--- src/rtl/stencil_1d_ntap_pkg.sv ---
// -----------------------------------------------------------------------------
// stencil_pkg
// Shared types and helpers for the stencil_1d_ntap engine.
//   stencil_state_t : control FSM state encoding
//   ACC_MAX         : widest intermediate the saturation helper operates on
//   acc_width()     : full-precision accumulator width for WIDTH x TAPS
//   sat_clamp()     : clamp a signed value to a signed w-bit range
// -----------------------------------------------------------------------------
package stencil_pkg;

  typedef enum logic [1:0] {
    IDLE  = 2'd0,
    READ  = 2'd1,
    DRAIN = 2'd2,
    DONE  = 2'd3
  } stencil_state_t;

  // Must exceed acc_width() for every instantiated configuration.
  localparam int ACC_MAX = 160;

  // Products are 2*WIDTH bits; summing TAPS of them needs clog2(TAPS) growth,
  // plus one guard bit so the sum can never wrap.
  function automatic int acc_width(input int width, input int taps);
    return 2 * width + $clog2(taps) + 1;
  endfunction

  function automatic logic signed [ACC_MAX-1:0] sat_clamp(
    input logic signed [ACC_MAX-1:0] v,
    input int                        w
  );
    logic signed [ACC_MAX-1:0] one;
    logic signed [ACC_MAX-1:0] hi;
    logic signed [ACC_MAX-1:0] lo;
    one = 1;
    hi  = (one <<< (w - 1)) - one;
    lo  = -hi - one;
    if (v > hi)      return hi;
    else if (v < lo) return lo;
    else             return v;
  endfunction

endpackage

--- src/rtl/stencil_1d_ntap_if.sv ---
// -----------------------------------------------------------------------------
// stencil_1d_ntap_if
// memref_rd / memref_wr port pair between the stencil engine and its memories.
//   Ai_p0_* : read port of input memory A (data returns one cycle after rd_en)
//   Bw_p0_* : write port of output memory B
// Modports: master = engine side, slave = memory side.
// -----------------------------------------------------------------------------
interface stencil_1d_ntap_if #(
  parameter int WIDTH  = 32,
  parameter int ADDR_W = 6
);

  logic              Ai_p0_addr_en;
  logic [ADDR_W-1:0] Ai_p0_addr_data;
  logic              Ai_p0_rd_en;
  logic [WIDTH-1:0]  Ai_p0_rd_data;

  logic              Bw_p0_addr_en;
  logic [ADDR_W-1:0] Bw_p0_addr_data;
  logic              Bw_p0_wr_en;
  logic [WIDTH-1:0]  Bw_p0_wr_data;

  modport master (
    output Ai_p0_addr_en, Ai_p0_addr_data, Ai_p0_rd_en,
    input  Ai_p0_rd_data,
    output Bw_p0_addr_en, Bw_p0_addr_data, Bw_p0_wr_en, Bw_p0_wr_data
  );

  modport slave (
    input  Ai_p0_addr_en, Ai_p0_addr_data, Ai_p0_rd_en,
    output Ai_p0_rd_data,
    input  Bw_p0_addr_en, Bw_p0_addr_data, Bw_p0_wr_en, Bw_p0_wr_data
  );

endinterface

--- src/rtl/stencil_1d_ntap_window.sv ---
// -----------------------------------------------------------------------------
// stencil_window
// TAPS-deep sliding window with multiply-add tree and registered result.
// Optional build macro: STENCIL_1D_SAT_EN (full-precision sum, clamped result);
// without it the result wraps mod 2^WIDTH.
// Ports:
//   clk, rst     : clock, synchronous active-high reset
//   clr_i        : start of run, clears the fill counter
//   w_i          : packed weights, w[k] at [k*WIDTH +: WIDTH]
//   in_vld_i     : a sample is present on in_data_i
//   in_data_i    : returned sample
//   out_vld_o    : out_data_o holds a new result this cycle
//   out_data_o   : registered result
// -----------------------------------------------------------------------------
module stencil_window
  import stencil_pkg::*;
#(
  parameter int WIDTH = 32,
  parameter int TAPS  = 2
) (
  input  logic                  clk,
  input  logic                  rst,
  input  logic                  clr_i,
  input  logic [TAPS*WIDTH-1:0] w_i,
  input  logic                  in_vld_i,
  input  logic [WIDTH-1:0]      in_data_i,
  output logic                  out_vld_o,
  output logic [WIDTH-1:0]      out_data_o
);

`ifdef STENCIL_1D_SAT_EN
  localparam int CALC_W = acc_width(WIDTH, TAPS);
`else
  // Wrapping result only needs the low WIDTH bits of every product.
  localparam int CALC_W = WIDTH;
`endif
  localparam int FILL_W = $clog2(TAPS + 1);

  logic [WIDTH-1:0]         win_q [TAPS];
  logic [WIDTH-1:0]         win_d [TAPS];
  logic signed [CALC_W-1:0] prod  [TAPS];
  logic signed [CALC_W-1:0] sum;
  logic [FILL_W-1:0]        fill_q;
  logic                     full;
  logic                     fire;
  logic [WIDTH-1:0]         res_d;
  logic [WIDTH-1:0]         res_q;
  logic                     vld_q;

  // Fill saturates at TAPS-1: from then on every new sample completes a window.
  assign full = (fill_q == FILL_W'(TAPS - 1));
  assign fire = in_vld_i && full;

  // The result is computed from the window as it will look after this sample
  // shifts in, so it registers on the same edge as the shift.
  for (genvar gi = 0; gi < TAPS; gi++) begin : g_tap
    logic signed [CALC_W-1:0] w_ext;
    logic signed [CALC_W-1:0] d_ext;
    if (gi == TAPS - 1) begin : g_head
      assign win_d[gi] = in_data_i;
    end else begin : g_body
      assign win_d[gi] = win_q[gi+1];
    end
    assign w_ext    = CALC_W'($signed(w_i[gi*WIDTH +: WIDTH]));
    assign d_ext    = CALC_W'($signed(win_d[gi]));
    assign prod[gi] = w_ext * d_ext;
  end

  always_comb begin
    sum = '0;
    for (int k = 0; k < TAPS; k++) begin
      sum = sum + prod[k];
    end
  end

  always_comb begin
`ifdef STENCIL_1D_SAT_EN
    res_d = WIDTH'(sat_clamp(ACC_MAX'(sum), WIDTH));
`else
    res_d = sum[WIDTH-1:0];
`endif
  end

  always_ff @(posedge clk) begin
    if (rst) begin
      for (int k = 0; k < TAPS; k++) win_q[k] <= '0;
      fill_q <= '0;
      res_q  <= '0;
      vld_q  <= 1'b0;
    end else begin
      vld_q <= fire;
      if (in_vld_i) begin
        for (int k = 0; k < TAPS; k++) win_q[k] <= win_d[k];
      end
      if (fire) res_q <= res_d;
      if (clr_i)                 fill_q <= '0;
      else if (in_vld_i && !full) fill_q <= fill_q + FILL_W'(1);
    end
  end

  assign out_vld_o  = vld_q;
  assign out_data_o = res_q;

endmodule

--- src/rtl/stencil_1d_ntap.sv ---
// -----------------------------------------------------------------------------
// stencil_1d_ntap
// N-tap 1D stencil engine: B[i] = sum_k w[k]*A[i+k], i = 0..DEPTH-TAPS.
// Streams A[0..DEPTH-1], one read per cycle, one result write per cycle.
// Optional build macro: STENCIL_1D_SAT_EN (saturating result, see window).
// Ports:
//   clk, rst : clock, synchronous active-high reset
//   t        : start pulse (accepted only in IDLE)
//   w        : packed weights, latched at an accepted t
//   mem      : memref read/write port pair (master side)
//   busy     : run in progress (READ and DRAIN)
//   done     : one-cycle completion pulse
// -----------------------------------------------------------------------------
module stencil_1d_ntap
  import stencil_pkg::*;
#(
  parameter int WIDTH  = 32,
  parameter int DEPTH  = 64,
  parameter int TAPS   = 2,
  parameter int ADDR_W = $clog2(DEPTH)
) (
  input  logic                  clk,
  input  logic                  rst,
  input  logic                  t,
  input  logic [TAPS*WIDTH-1:0] w,
  stencil_1d_ntap_if.master     mem,
  output logic                  busy,
  output logic                  done
);

  localparam logic [ADDR_W-1:0] LAST_ADDR = ADDR_W'(DEPTH - 1);

  stencil_state_t        state_q, state_d;
  logic [ADDR_W-1:0]     rd_cnt_q;
  logic                  drain_q;
  logic [TAPS*WIDTH-1:0] w_q;
  logic                  rd_vld_q;
  logic [ADDR_W-1:0]     wr_addr_q;
  logic                  start;
  logic                  rd_en;
  logic                  out_vld;
  logic [WIDTH-1:0]      out_data;

  assign start = (state_q == IDLE) && t;

  // State register
  always_ff @(posedge clk) begin
    if (rst) state_q <= IDLE;
    else     state_q <= state_d;
  end

  // Next-state logic
  always_comb begin
    state_d = state_q;
    case (state_q)
      IDLE:    if (t) state_d = READ;
      READ:    if (rd_cnt_q == LAST_ADDR) state_d = DRAIN;
      DRAIN:   if (drain_q) state_d = DONE;
      DONE:    state_d = IDLE;
      default: state_d = IDLE;
    endcase
  end

  // FSM outputs
  always_comb begin
    busy  = (state_q == READ) || (state_q == DRAIN);
    done  = (state_q == DONE);
    rd_en = (state_q == READ);
  end

  // Counters, weight latch and read-valid pipeline
  always_ff @(posedge clk) begin
    if (rst) begin
      rd_cnt_q  <= '0;
      drain_q   <= 1'b0;
      w_q       <= '0;
      rd_vld_q  <= 1'b0;
      wr_addr_q <= '0;
    end else begin
      // Memory data is valid exactly one cycle after the strobe.
      rd_vld_q <= rd_en;
      // drain_q marks the second DRAIN cycle.
      drain_q  <= (state_q == DRAIN) ? ~drain_q : 1'b0;
      if (start) begin
        rd_cnt_q  <= '0;
        w_q       <= w;
        wr_addr_q <= '0;
      end else begin
        if (rd_en && (rd_cnt_q != LAST_ADDR)) rd_cnt_q <= rd_cnt_q + ADDR_W'(1);
        if (out_vld) wr_addr_q <= wr_addr_q + ADDR_W'(1);
      end
    end
  end

  stencil_window #(
    .WIDTH (WIDTH),
    .TAPS  (TAPS)
  ) u_window (
    .clk        (clk),
    .rst        (rst),
    .clr_i      (start),
    .w_i        (w_q),
    .in_vld_i   (rd_vld_q),
    .in_data_i  (mem.Ai_p0_rd_data),
    .out_vld_o  (out_vld),
    .out_data_o (out_data)
  );

  // Addresses are forced to 0 whenever their strobe is low.
  assign mem.Ai_p0_rd_en     = rd_en;
  assign mem.Ai_p0_addr_en   = rd_en;
  assign mem.Ai_p0_addr_data = rd_en ? rd_cnt_q : '0;
  assign mem.Bw_p0_wr_en     = out_vld;
  assign mem.Bw_p0_addr_en   = out_vld;
  assign mem.Bw_p0_addr_data = out_vld ? wr_addr_q : '0;
  assign mem.Bw_p0_wr_data   = out_data;

endmodule
--- src/flat_wrapper.sv ---
// flat-port wrapper written by rule: the top's interface ports become plain ports
module stencil_1d_ntap_flat import stencil_pkg::*;
#(
  parameter int WIDTH  = 32,
  parameter int DEPTH  = 64,
  parameter int TAPS   = 2,
  parameter int ADDR_W = $clog2(DEPTH)
)
  (clk, rst, t, w, busy, done, mem_Ai_p0_addr_en, mem_Ai_p0_addr_data, mem_Ai_p0_rd_en, mem_Ai_p0_rd_data, mem_Bw_p0_addr_en, mem_Bw_p0_addr_data, mem_Bw_p0_wr_en, mem_Bw_p0_wr_data);
  stencil_1d_ntap_if #(.WIDTH(WIDTH), .ADDR_W(ADDR_W)) mem_i ();
  input  logic clk;
  input  logic rst;
  input  logic t;
  input  logic [TAPS*WIDTH-1:0] w;
  output logic busy;
  output logic done;
  output wire logic [$bits(mem_i.Ai_p0_addr_en)-1:0] mem_Ai_p0_addr_en;
  output wire logic [$bits(mem_i.Ai_p0_addr_data)-1:0] mem_Ai_p0_addr_data;
  output wire logic [$bits(mem_i.Ai_p0_rd_en)-1:0] mem_Ai_p0_rd_en;
  input wire logic [$bits(mem_i.Ai_p0_rd_data)-1:0] mem_Ai_p0_rd_data;
  output wire logic [$bits(mem_i.Bw_p0_addr_en)-1:0] mem_Bw_p0_addr_en;
  output wire logic [$bits(mem_i.Bw_p0_addr_data)-1:0] mem_Bw_p0_addr_data;
  output wire logic [$bits(mem_i.Bw_p0_wr_en)-1:0] mem_Bw_p0_wr_en;
  output wire logic [$bits(mem_i.Bw_p0_wr_data)-1:0] mem_Bw_p0_wr_data;
  assign mem_Ai_p0_addr_en = mem_i.Ai_p0_addr_en;
  assign mem_Ai_p0_addr_data = mem_i.Ai_p0_addr_data;
  assign mem_Ai_p0_rd_en = mem_i.Ai_p0_rd_en;
  assign mem_i.Ai_p0_rd_data = mem_Ai_p0_rd_data;
  assign mem_Bw_p0_addr_en = mem_i.Bw_p0_addr_en;
  assign mem_Bw_p0_addr_data = mem_i.Bw_p0_addr_data;
  assign mem_Bw_p0_wr_en = mem_i.Bw_p0_wr_en;
  assign mem_Bw_p0_wr_data = mem_i.Bw_p0_wr_data;
  stencil_1d_ntap #(.WIDTH(WIDTH), .DEPTH(DEPTH), .TAPS(TAPS), .ADDR_W(ADDR_W)) u_core (.clk(clk), .rst(rst), .t(t), .w(w), .mem(mem_i), .busy(busy), .done(done));
endmodule
--- config.mk ---
export PLATFORM = asap7
export DESIGN_NAME = stencil_1d_ntap_flat
export DESIGN_NICKNAME = d
export VERILOG_FILES = /design/src/rtl/stencil_1d_ntap_pkg.sv /design/src/rtl/stencil_1d_ntap_if.sv /design/src/rtl/stencil_1d_ntap_window.sv /design/src/rtl/stencil_1d_ntap.sv /design/src/flat_wrapper.sv
export SDC_FILE = /design/constraint.sdc
export NUM_CORES = 2
export LEC_CHECK = 0
export BUFFER_PORTS_ARGS = -buffer_cell BUFx2_ASAP7_75t_R
export CAP_MARGIN = 20
export CELL_PAD_IN_SITES_DETAIL_PLACEMENT = 1
export CELL_PAD_IN_SITES_GLOBAL_PLACEMENT = 1
export CORE_ASPECT_RATIO = 2
export CORE_UTILIZATION = 28
export CORNER = TC
export CTS_CLUSTER_DIAMETER = 25
export DETAILED_ROUTE_END_ITERATION = 6
export PLACE_DENSITY = 0.64
export SLEW_MARGIN = 20
export SYNTH_ARGS = -nofsm -noshare
export SYNTH_HDL_FRONTEND = slang
export SYNTH_HIERARCHICAL = 1
export SYNTH_MINIMUM_KEEP_SIZE = 0
export SYNTH_SLANG_ARGS = --single-unit
--- constraint.sdc ---
# times in ps, capacitances in fF
create_clock -name clk -period 1390 [get_ports clk]
set_clock_uncertainty 5 [all_clocks]
set_input_delay 69.5 -clock clk [delete_from_list [all_inputs] [get_ports clk]]
set_output_delay 69.5 -clock clk [all_outputs]
set_load 1 [all_outputs]
After elaboration in Yosys (flattened, before gate mapping)
Memory sizes are Yosys's and may differ from the RTL's.
Index checks and enable logic that the tools add are counted.
{"block": "totals", "regBits": 115, "ram_bits": 64, "out_inout_bits": 50, "wordCells": 52, "mem_count": 1}
{"block": "op_classes", "addsub": 4, "multipliers": 2, "n_eq_ne": 9, "mux": 13, "bitwise": 4, "reduce_logical": 10}
{"memory": "u_core.u_window.win_q", "words": 2, "width": 32, "rd": 1, "rd_clocked_by_memory_dff": 0, "write_ports": 2, "line_no": "stencil_1d_ntap_window.sv:39", "rtl": "logic [WIDTH-1:0] win_q [TAPS];"}
{"op": "$mul A32 B32 Y32", "count": 2}
{"op": "$mux W32", "count": 2}
{"op": "$add A32 B32 Y32", "count": 1}
{"op": "$add A6 B1 Y6 const B", "count": 2}
{"op": "$mux W6", "count": 2}
{"op": "$pmux W2 S4", "count": 1}
{"op": "$eq A6 B6 Y1 const B", "count": 1}
{"op": "$mux W2", "count": 3}
{"op": "$ne A6 B6 Y1 const B", "count": 1}
{"op": "$mux W1", "count": 5}
{"op": "$eq A2 B1 Y1 const B", "count": 2}
{"op": "$eq A2 B2 Y1 const B", "count": 2}
{"op": "$logic_and A1 B1 Y1", "count": 4}
{"op": "$ne A2 B2 Y1 const B", "count": 2}
{"op": "$reduce_or A2 Y1", "count": 2}
{"op": "$reduce_and A3 Y1", "count": 1}
{"op": "$add A2 B1 Y2 const B", "count": 1}
{"op": "$logic_not A2 Y1", "count": 1}
{"op": "$ne A2 B1 Y1 const B", "count": 1}
{"op": "$not A1 Y1", "count": 2}
{"op": "$or A1 B1 Y1", "count": 2}
{"op": "$logic_not A1 Y1", "count": 1}
{"op": "$logic_or A1 B1 Y1", "count": 1}

Longest topological paths before layout
{"block": "logic_depth", "word_depth": 4, "ltp_mapped": 35, "depth_no_buf": 32}

Hierarchy
Netlist, hierarchy kept.
{"mod": "stencil_window", "n_inst": 1, "cells_per_inst": 4814, "area_per_inst_um2": 502.485}
{"mod": "stencil_1d_ntap", "n_inst": 1, "cells_per_inst": 373, "area_per_inst_um2": 48.785}

Worst setup path before layout
No wires, ideal clock.
{"block": "synth_timing", "path_kind": "flip-flop to flip-flop", "from": "reg u_core.w_q[34]", "to": "reg u_core.u_window.res_q[27], in the netlist u_core/u_window/out_data_o[27]", "setup_ps": 18.3, "arrival_time_ps": 1101.9, "setup_slack_ps": 264.7, "stages_incl_launch_ff": 30, "synth_period_minus_slack_ps": 1125.3, "path_cell_list": "DFFHQNx1 INVx1 BUFx3 BUFx2 BUFx2 BUFx2 AND2x2 FAx1 FAx1 FAx1 OR3x1 AND2x2 XOR2x2 FAx1 INVx1 FAx1 INVx1 FAx1 INVx1 FAx1 XOR2x2 AND3x1 AND2x2 AO221x1 AO21x2 AO21x1 AO21x2 AO21x1 XOR2x2 AO22x2"}
{"block": "synth_via", "elab_chain_len": 2}
{"element": "start: declaration", "line_no": "stencil_1d_ntap.sv:36", "rtl": "logic [TAPS*WIDTH-1:0] w_q;"}
{"element": "start signal: assignment", "line_no": "stencil_1d_ntap.sv:86", "rtl": "w_q <= w;"}
{"element": "$mul A32 B32 Y32", "line_no": "stencil_1d_ntap_window.sv:66", "rtl": "assign prod[gi] = w_ext * d_ext;"}
{"element": "$add A32 B32 Y32", "line_no": "stencil_1d_ntap_window.sv:72", "rtl": "sum = sum + prod[k];"}
{"element": "end signal: assignment", "line_no": "stencil_1d_ntap_window.sv:95", "rtl": "if (fire) res_q <= res_d;"}
{"element": "end: declaration", "line_no": "stencil_1d_ntap_window.sv:47", "rtl": "logic [WIDTH-1:0] res_q;"}
Every way passes these cells.
A chain may end at the register's enable or synchronous reset.

Final worst setup path
{"block": "layout_timing", "from": "reg u_core.w_q[38]", "to": "reg u_core.u_window.res_q[31], in the netlist u_core/u_window/out_data_o[31]"}
Same word-level chain as after synthesis.

==> flow_metrics.py <==
metrics = {
    "synth": {
        "syn_inst": 5187,
        "synth_area_sq_um": 551,
        "yosys.cell_types.count": 46,
        "syn-mean-instance-area_sq_um": 0.106,
        "yosys_register_bits": 147,
        "ys_warn_count": 34,
        "synth_fp_nets": 6131,
        "async_flop_share_pct": 0,
        "ys_seq_area_share_pct": 7.78,
        "ys.flop_type": "DFFHQNx1",
    },
    "detailed_routing": {
        "drcViolationCount": 0,
        "viasPerCell": 6.63,
        "drt_wl_total_mm": 15.9,
        "drt_iter0_markers": 730,
        "vias": 38200,
        "drt_first_pass_iters": 4,
        "routedWlPerCell_microns": 2.76,
        "drt.antenna.violating_nets": 0,
    },
    "clock_tree": {
        "cts_buffers": 17,
        "ctsResizeCount": 0,
        "clk_path_buf_depth": 2,
        "cts_tree": "done",
        "clk_pin_slew_ps": 16,
        "cts.sinks": 147,
        "root_buffer": "BUFx16f",
        "h-tree-depth": 4,
        "clock_latency_ps": 88,
    },
    "min_path": {
        "worstHoldPathCells": 2,
        "hp-class": "primary input to flop",
    },
    "finish": {
        "diodes": 0,
        "regArea_sq_um": 42.9,
        "nets": 6114,
        "multi_input_area_sq_um": 417,
        "syn2layout_area_growth_pct": 4.75,
        "fillers": 11300,
        "final_layout_size_suffix_gt1_share_pct": 39.1,
    },
    "floorplan": {
        "die_w_microns": 33.4,
        "die_area_sq_um": 2160,
        "rows": 232,
        "die_h_microns": 64.8,
        "start_util_pct": 28.1,
        "core_sq_um": 1960,
        "io-pin-count": 149,
    },
    "placement": {
        "place_hpwl_mm": 13.4,
        "portBuffers": 148,
        "gp_congestion": 0.608,
    },
    "setup_path": {
        "cp.required_ps": 1449,
        "critical_path_class": "flop to flop",
        "reg2reg_slack_ps": 124,
        "setup.worst_path.start_class": "flop",
        "endpoint": "u_core/u_window/out_data_o[31]$_SDFFE_PP0P_",
        "path_max_fanout": 16,
        "r2r_start": "u_core/w_q[38]$_SDFFE_PP0P_",
        "crit_path_end_kind": "flop",
        "timing.rr.end": "u_core/u_window/out_data_o[31]$_SDFFE_PP0P_",
        "critPathArrivalTime_ps": 1325,
        "crit_path_start": "u_core/w_q[38]$_SDFFE_PP0P_",
        "reg2reg_depth": 26,
    },
    "timing": {
        "max_slew_margin_pct": 29.4,
        "fin_worst_hold_slack_ps": 19.8,
        "setup_tns_ps": 0,
        "finalSetupViolCount": 0,
        "rsz0062_at_grt": "false",
        "post-route-period-util_pct": 91.1,
        "fin_crit_ps": 1266,
        "fmaxAchievable_ghz": 0.790,
        "slew_viol_final": 0,
        "final_hold_viol_count": 0,
        "worst_slew_pin_slew_ps": 226,
    },
    "flow_run": {
        "drv_cap": 0,
    },
    "global_route": {
        "first_global_vias": 37000,
        "grt_usage_pct": 9.02,
        "grt_pass1_wl_mm": 23.4,
        "grt_max_degree": 69,
        "gr-total-overflow": 0,
    },
    "outcome": {
        "status": "completed",
    },
}
==> cells in the mapped netlist (17+ instances only) <==
| master | count | area (sq um) |
|---|---|---|
| INVx1 | 1614 | 70.6 |
| AND2x2 | 965 | 84.4 |
| FAx1 | 845 | 172 |
| XNOR2x2 | 281 | 45.1 |
| BUFx2 | 240 | 17.5 |
| NAND2x1 | 170 | 14.9 |
| OA211x2 | 154 | 18.0 |
| DFFHQNx1 | 147 | 42.9 |
| XOR2x2 | 137 | 22.0 |
| OR2x2 | 123 | 10.8 |
| NOR2x1 | 121 | 10.6 |
| AND3x1 | 101 | 8.84 |
| MAJx2 | 56 | 7.35 |
| OR3x1 | 44 | 3.85 |
| AOI21x1 | 35 | 4.08 |
| OA21x2 | 28 | 2.86 |
| AO21x1 | 27 | 2.36 |
| OAI21x1 | 17 | 1.98 |
==> critical path: stages, from the launching register on <==
cell      delay [ps]
DFFHQNx1          49
INVx1             64
BUFx3             61
AND2x2            33
FAx1              64
FAx1              84
FAx1              93
FAx1              78
FAx1              88
FAx1              61
INVx1             29
FAx1              51
INVx1             22
FAx1              42
INVx1             21
FAx1              42
INVx1             19
FAx1              33
XNOR2x2           45
XNOR2x2           29
XNOR2x2           35
XNOR2x2           29
XNOR2x2           35
XNOR2x2           30
XNOR2x2           43
XNOR2x1           25
AO22x2            26
==> sequential cells by signal (all words and copies together) (netlist names) <==
signal,count
u_core/rd_cnt_q,6
u_core/rd_vld_q,1
u_core/drain_q,1
u_core/u_window/fill_q,2
u_core/w_q,64
u_core/u_window/out_data_o,32
u_core/u_window/out_vld_o,1
u_core/u_window/win_q,32
u_core/wr_addr_q,6
u_core/state_q,2
==> logic make-up (layout without fill, tap and decap cells) <==
logic type | after synthesis | in the layout | share of synthesized area [%]
simple gates | 1551 | 1551 | 24.8
compound gates | 286 | 286 | 5.94
flops | 147 | 147 | 7.78
buf+inv | 1879 | 1875 | 16.5
xor+xnor | 423 | 423 | 12.3
fa+ha+maj | 901 | 901 | 32.6
==> worst min path at each step <==
| stage | startpoint | slack (ps) | end |
|---|---|---|---|
| floorplan | u_core/drain_q$_SDFF_PP0_ | 47 | u_core/drain_q$_SDFF_PP0_ |
| global placement | u_core/drain_q$_SDFF_PP0_ | 50 | u_core/drain_q$_SDFF_PP0_ |
| detailed placement | u_core/drain_q$_SDFF_PP0_ | 50 | u_core/drain_q$_SDFF_PP0_ |
| CTS | mem_Ai_p0_rd_data[29] | 10 | u_core/u_window/win_q[1][29]$_SDFFCE_PN0P_ |
| global route | mem_Ai_p0_rd_data[29] | 12 | u_core/u_window/win_q[1][29]$_SDFFCE_PN0P_ |
| finish | mem_Ai_p0_rd_data[29] | 20 | u_core/u_window/win_q[1][29]$_SDFFCE_PN0P_ |
==> final cells by class <==
class                      instances  area share (%)
clock buffer                      18            1.34
clock inverter                    14           0.651
inverter                        1618            12.3
multi-input combinational       3161            72.3
sequential                       147            7.42
tap                              581            2.93
timing repair buffer             225            3.07
==> metrics by stage <==
stage / instances / worst slack, ps / utilization (%) / instance area [sq um]
floorplan: 5187 / 265 / - / 551
global placement: 5731 / 140 / 28.8 / 566
detailed placement: 5731 / 132 / 28.8 / 566
CTS: 5764 / 137 / 29.4 / 577
global route: 5764 / 63.8 / 29.4 / 577
finish: 5764 / 124 / 29.4 / 577
==> cell usage in the layout, fill, tap and decap left out, drive strengths merged, types with 44 or more instances in the layout <==
cell type	instances
AND2	967
AND3	104
BUF	243
DFFHQN	147
FA	845
INV	1623
MAJ	56
NAND2	170
NOR2	121
OA211	154
OR2	123
OR3	44
XNOR2	286
XOR2	137
==> repair_timing <==
action	CTS	global route
endpoints found under the setup margin	0	0
setup buffers	0	0
hold buffers	1	0
endpoints found under the hold margin	1	0
==> metal layers <==
metal	GRT usage (%)	wire [microns]
M2	20.9	6010
M3	19.6	8370
M4	1.95	1350
M5	1.09	195
M6	0	0
M7	0	0
Power is not shown: default switching activity piles up to over one toggle a cycle in this logic, so the estimate is an artifact.
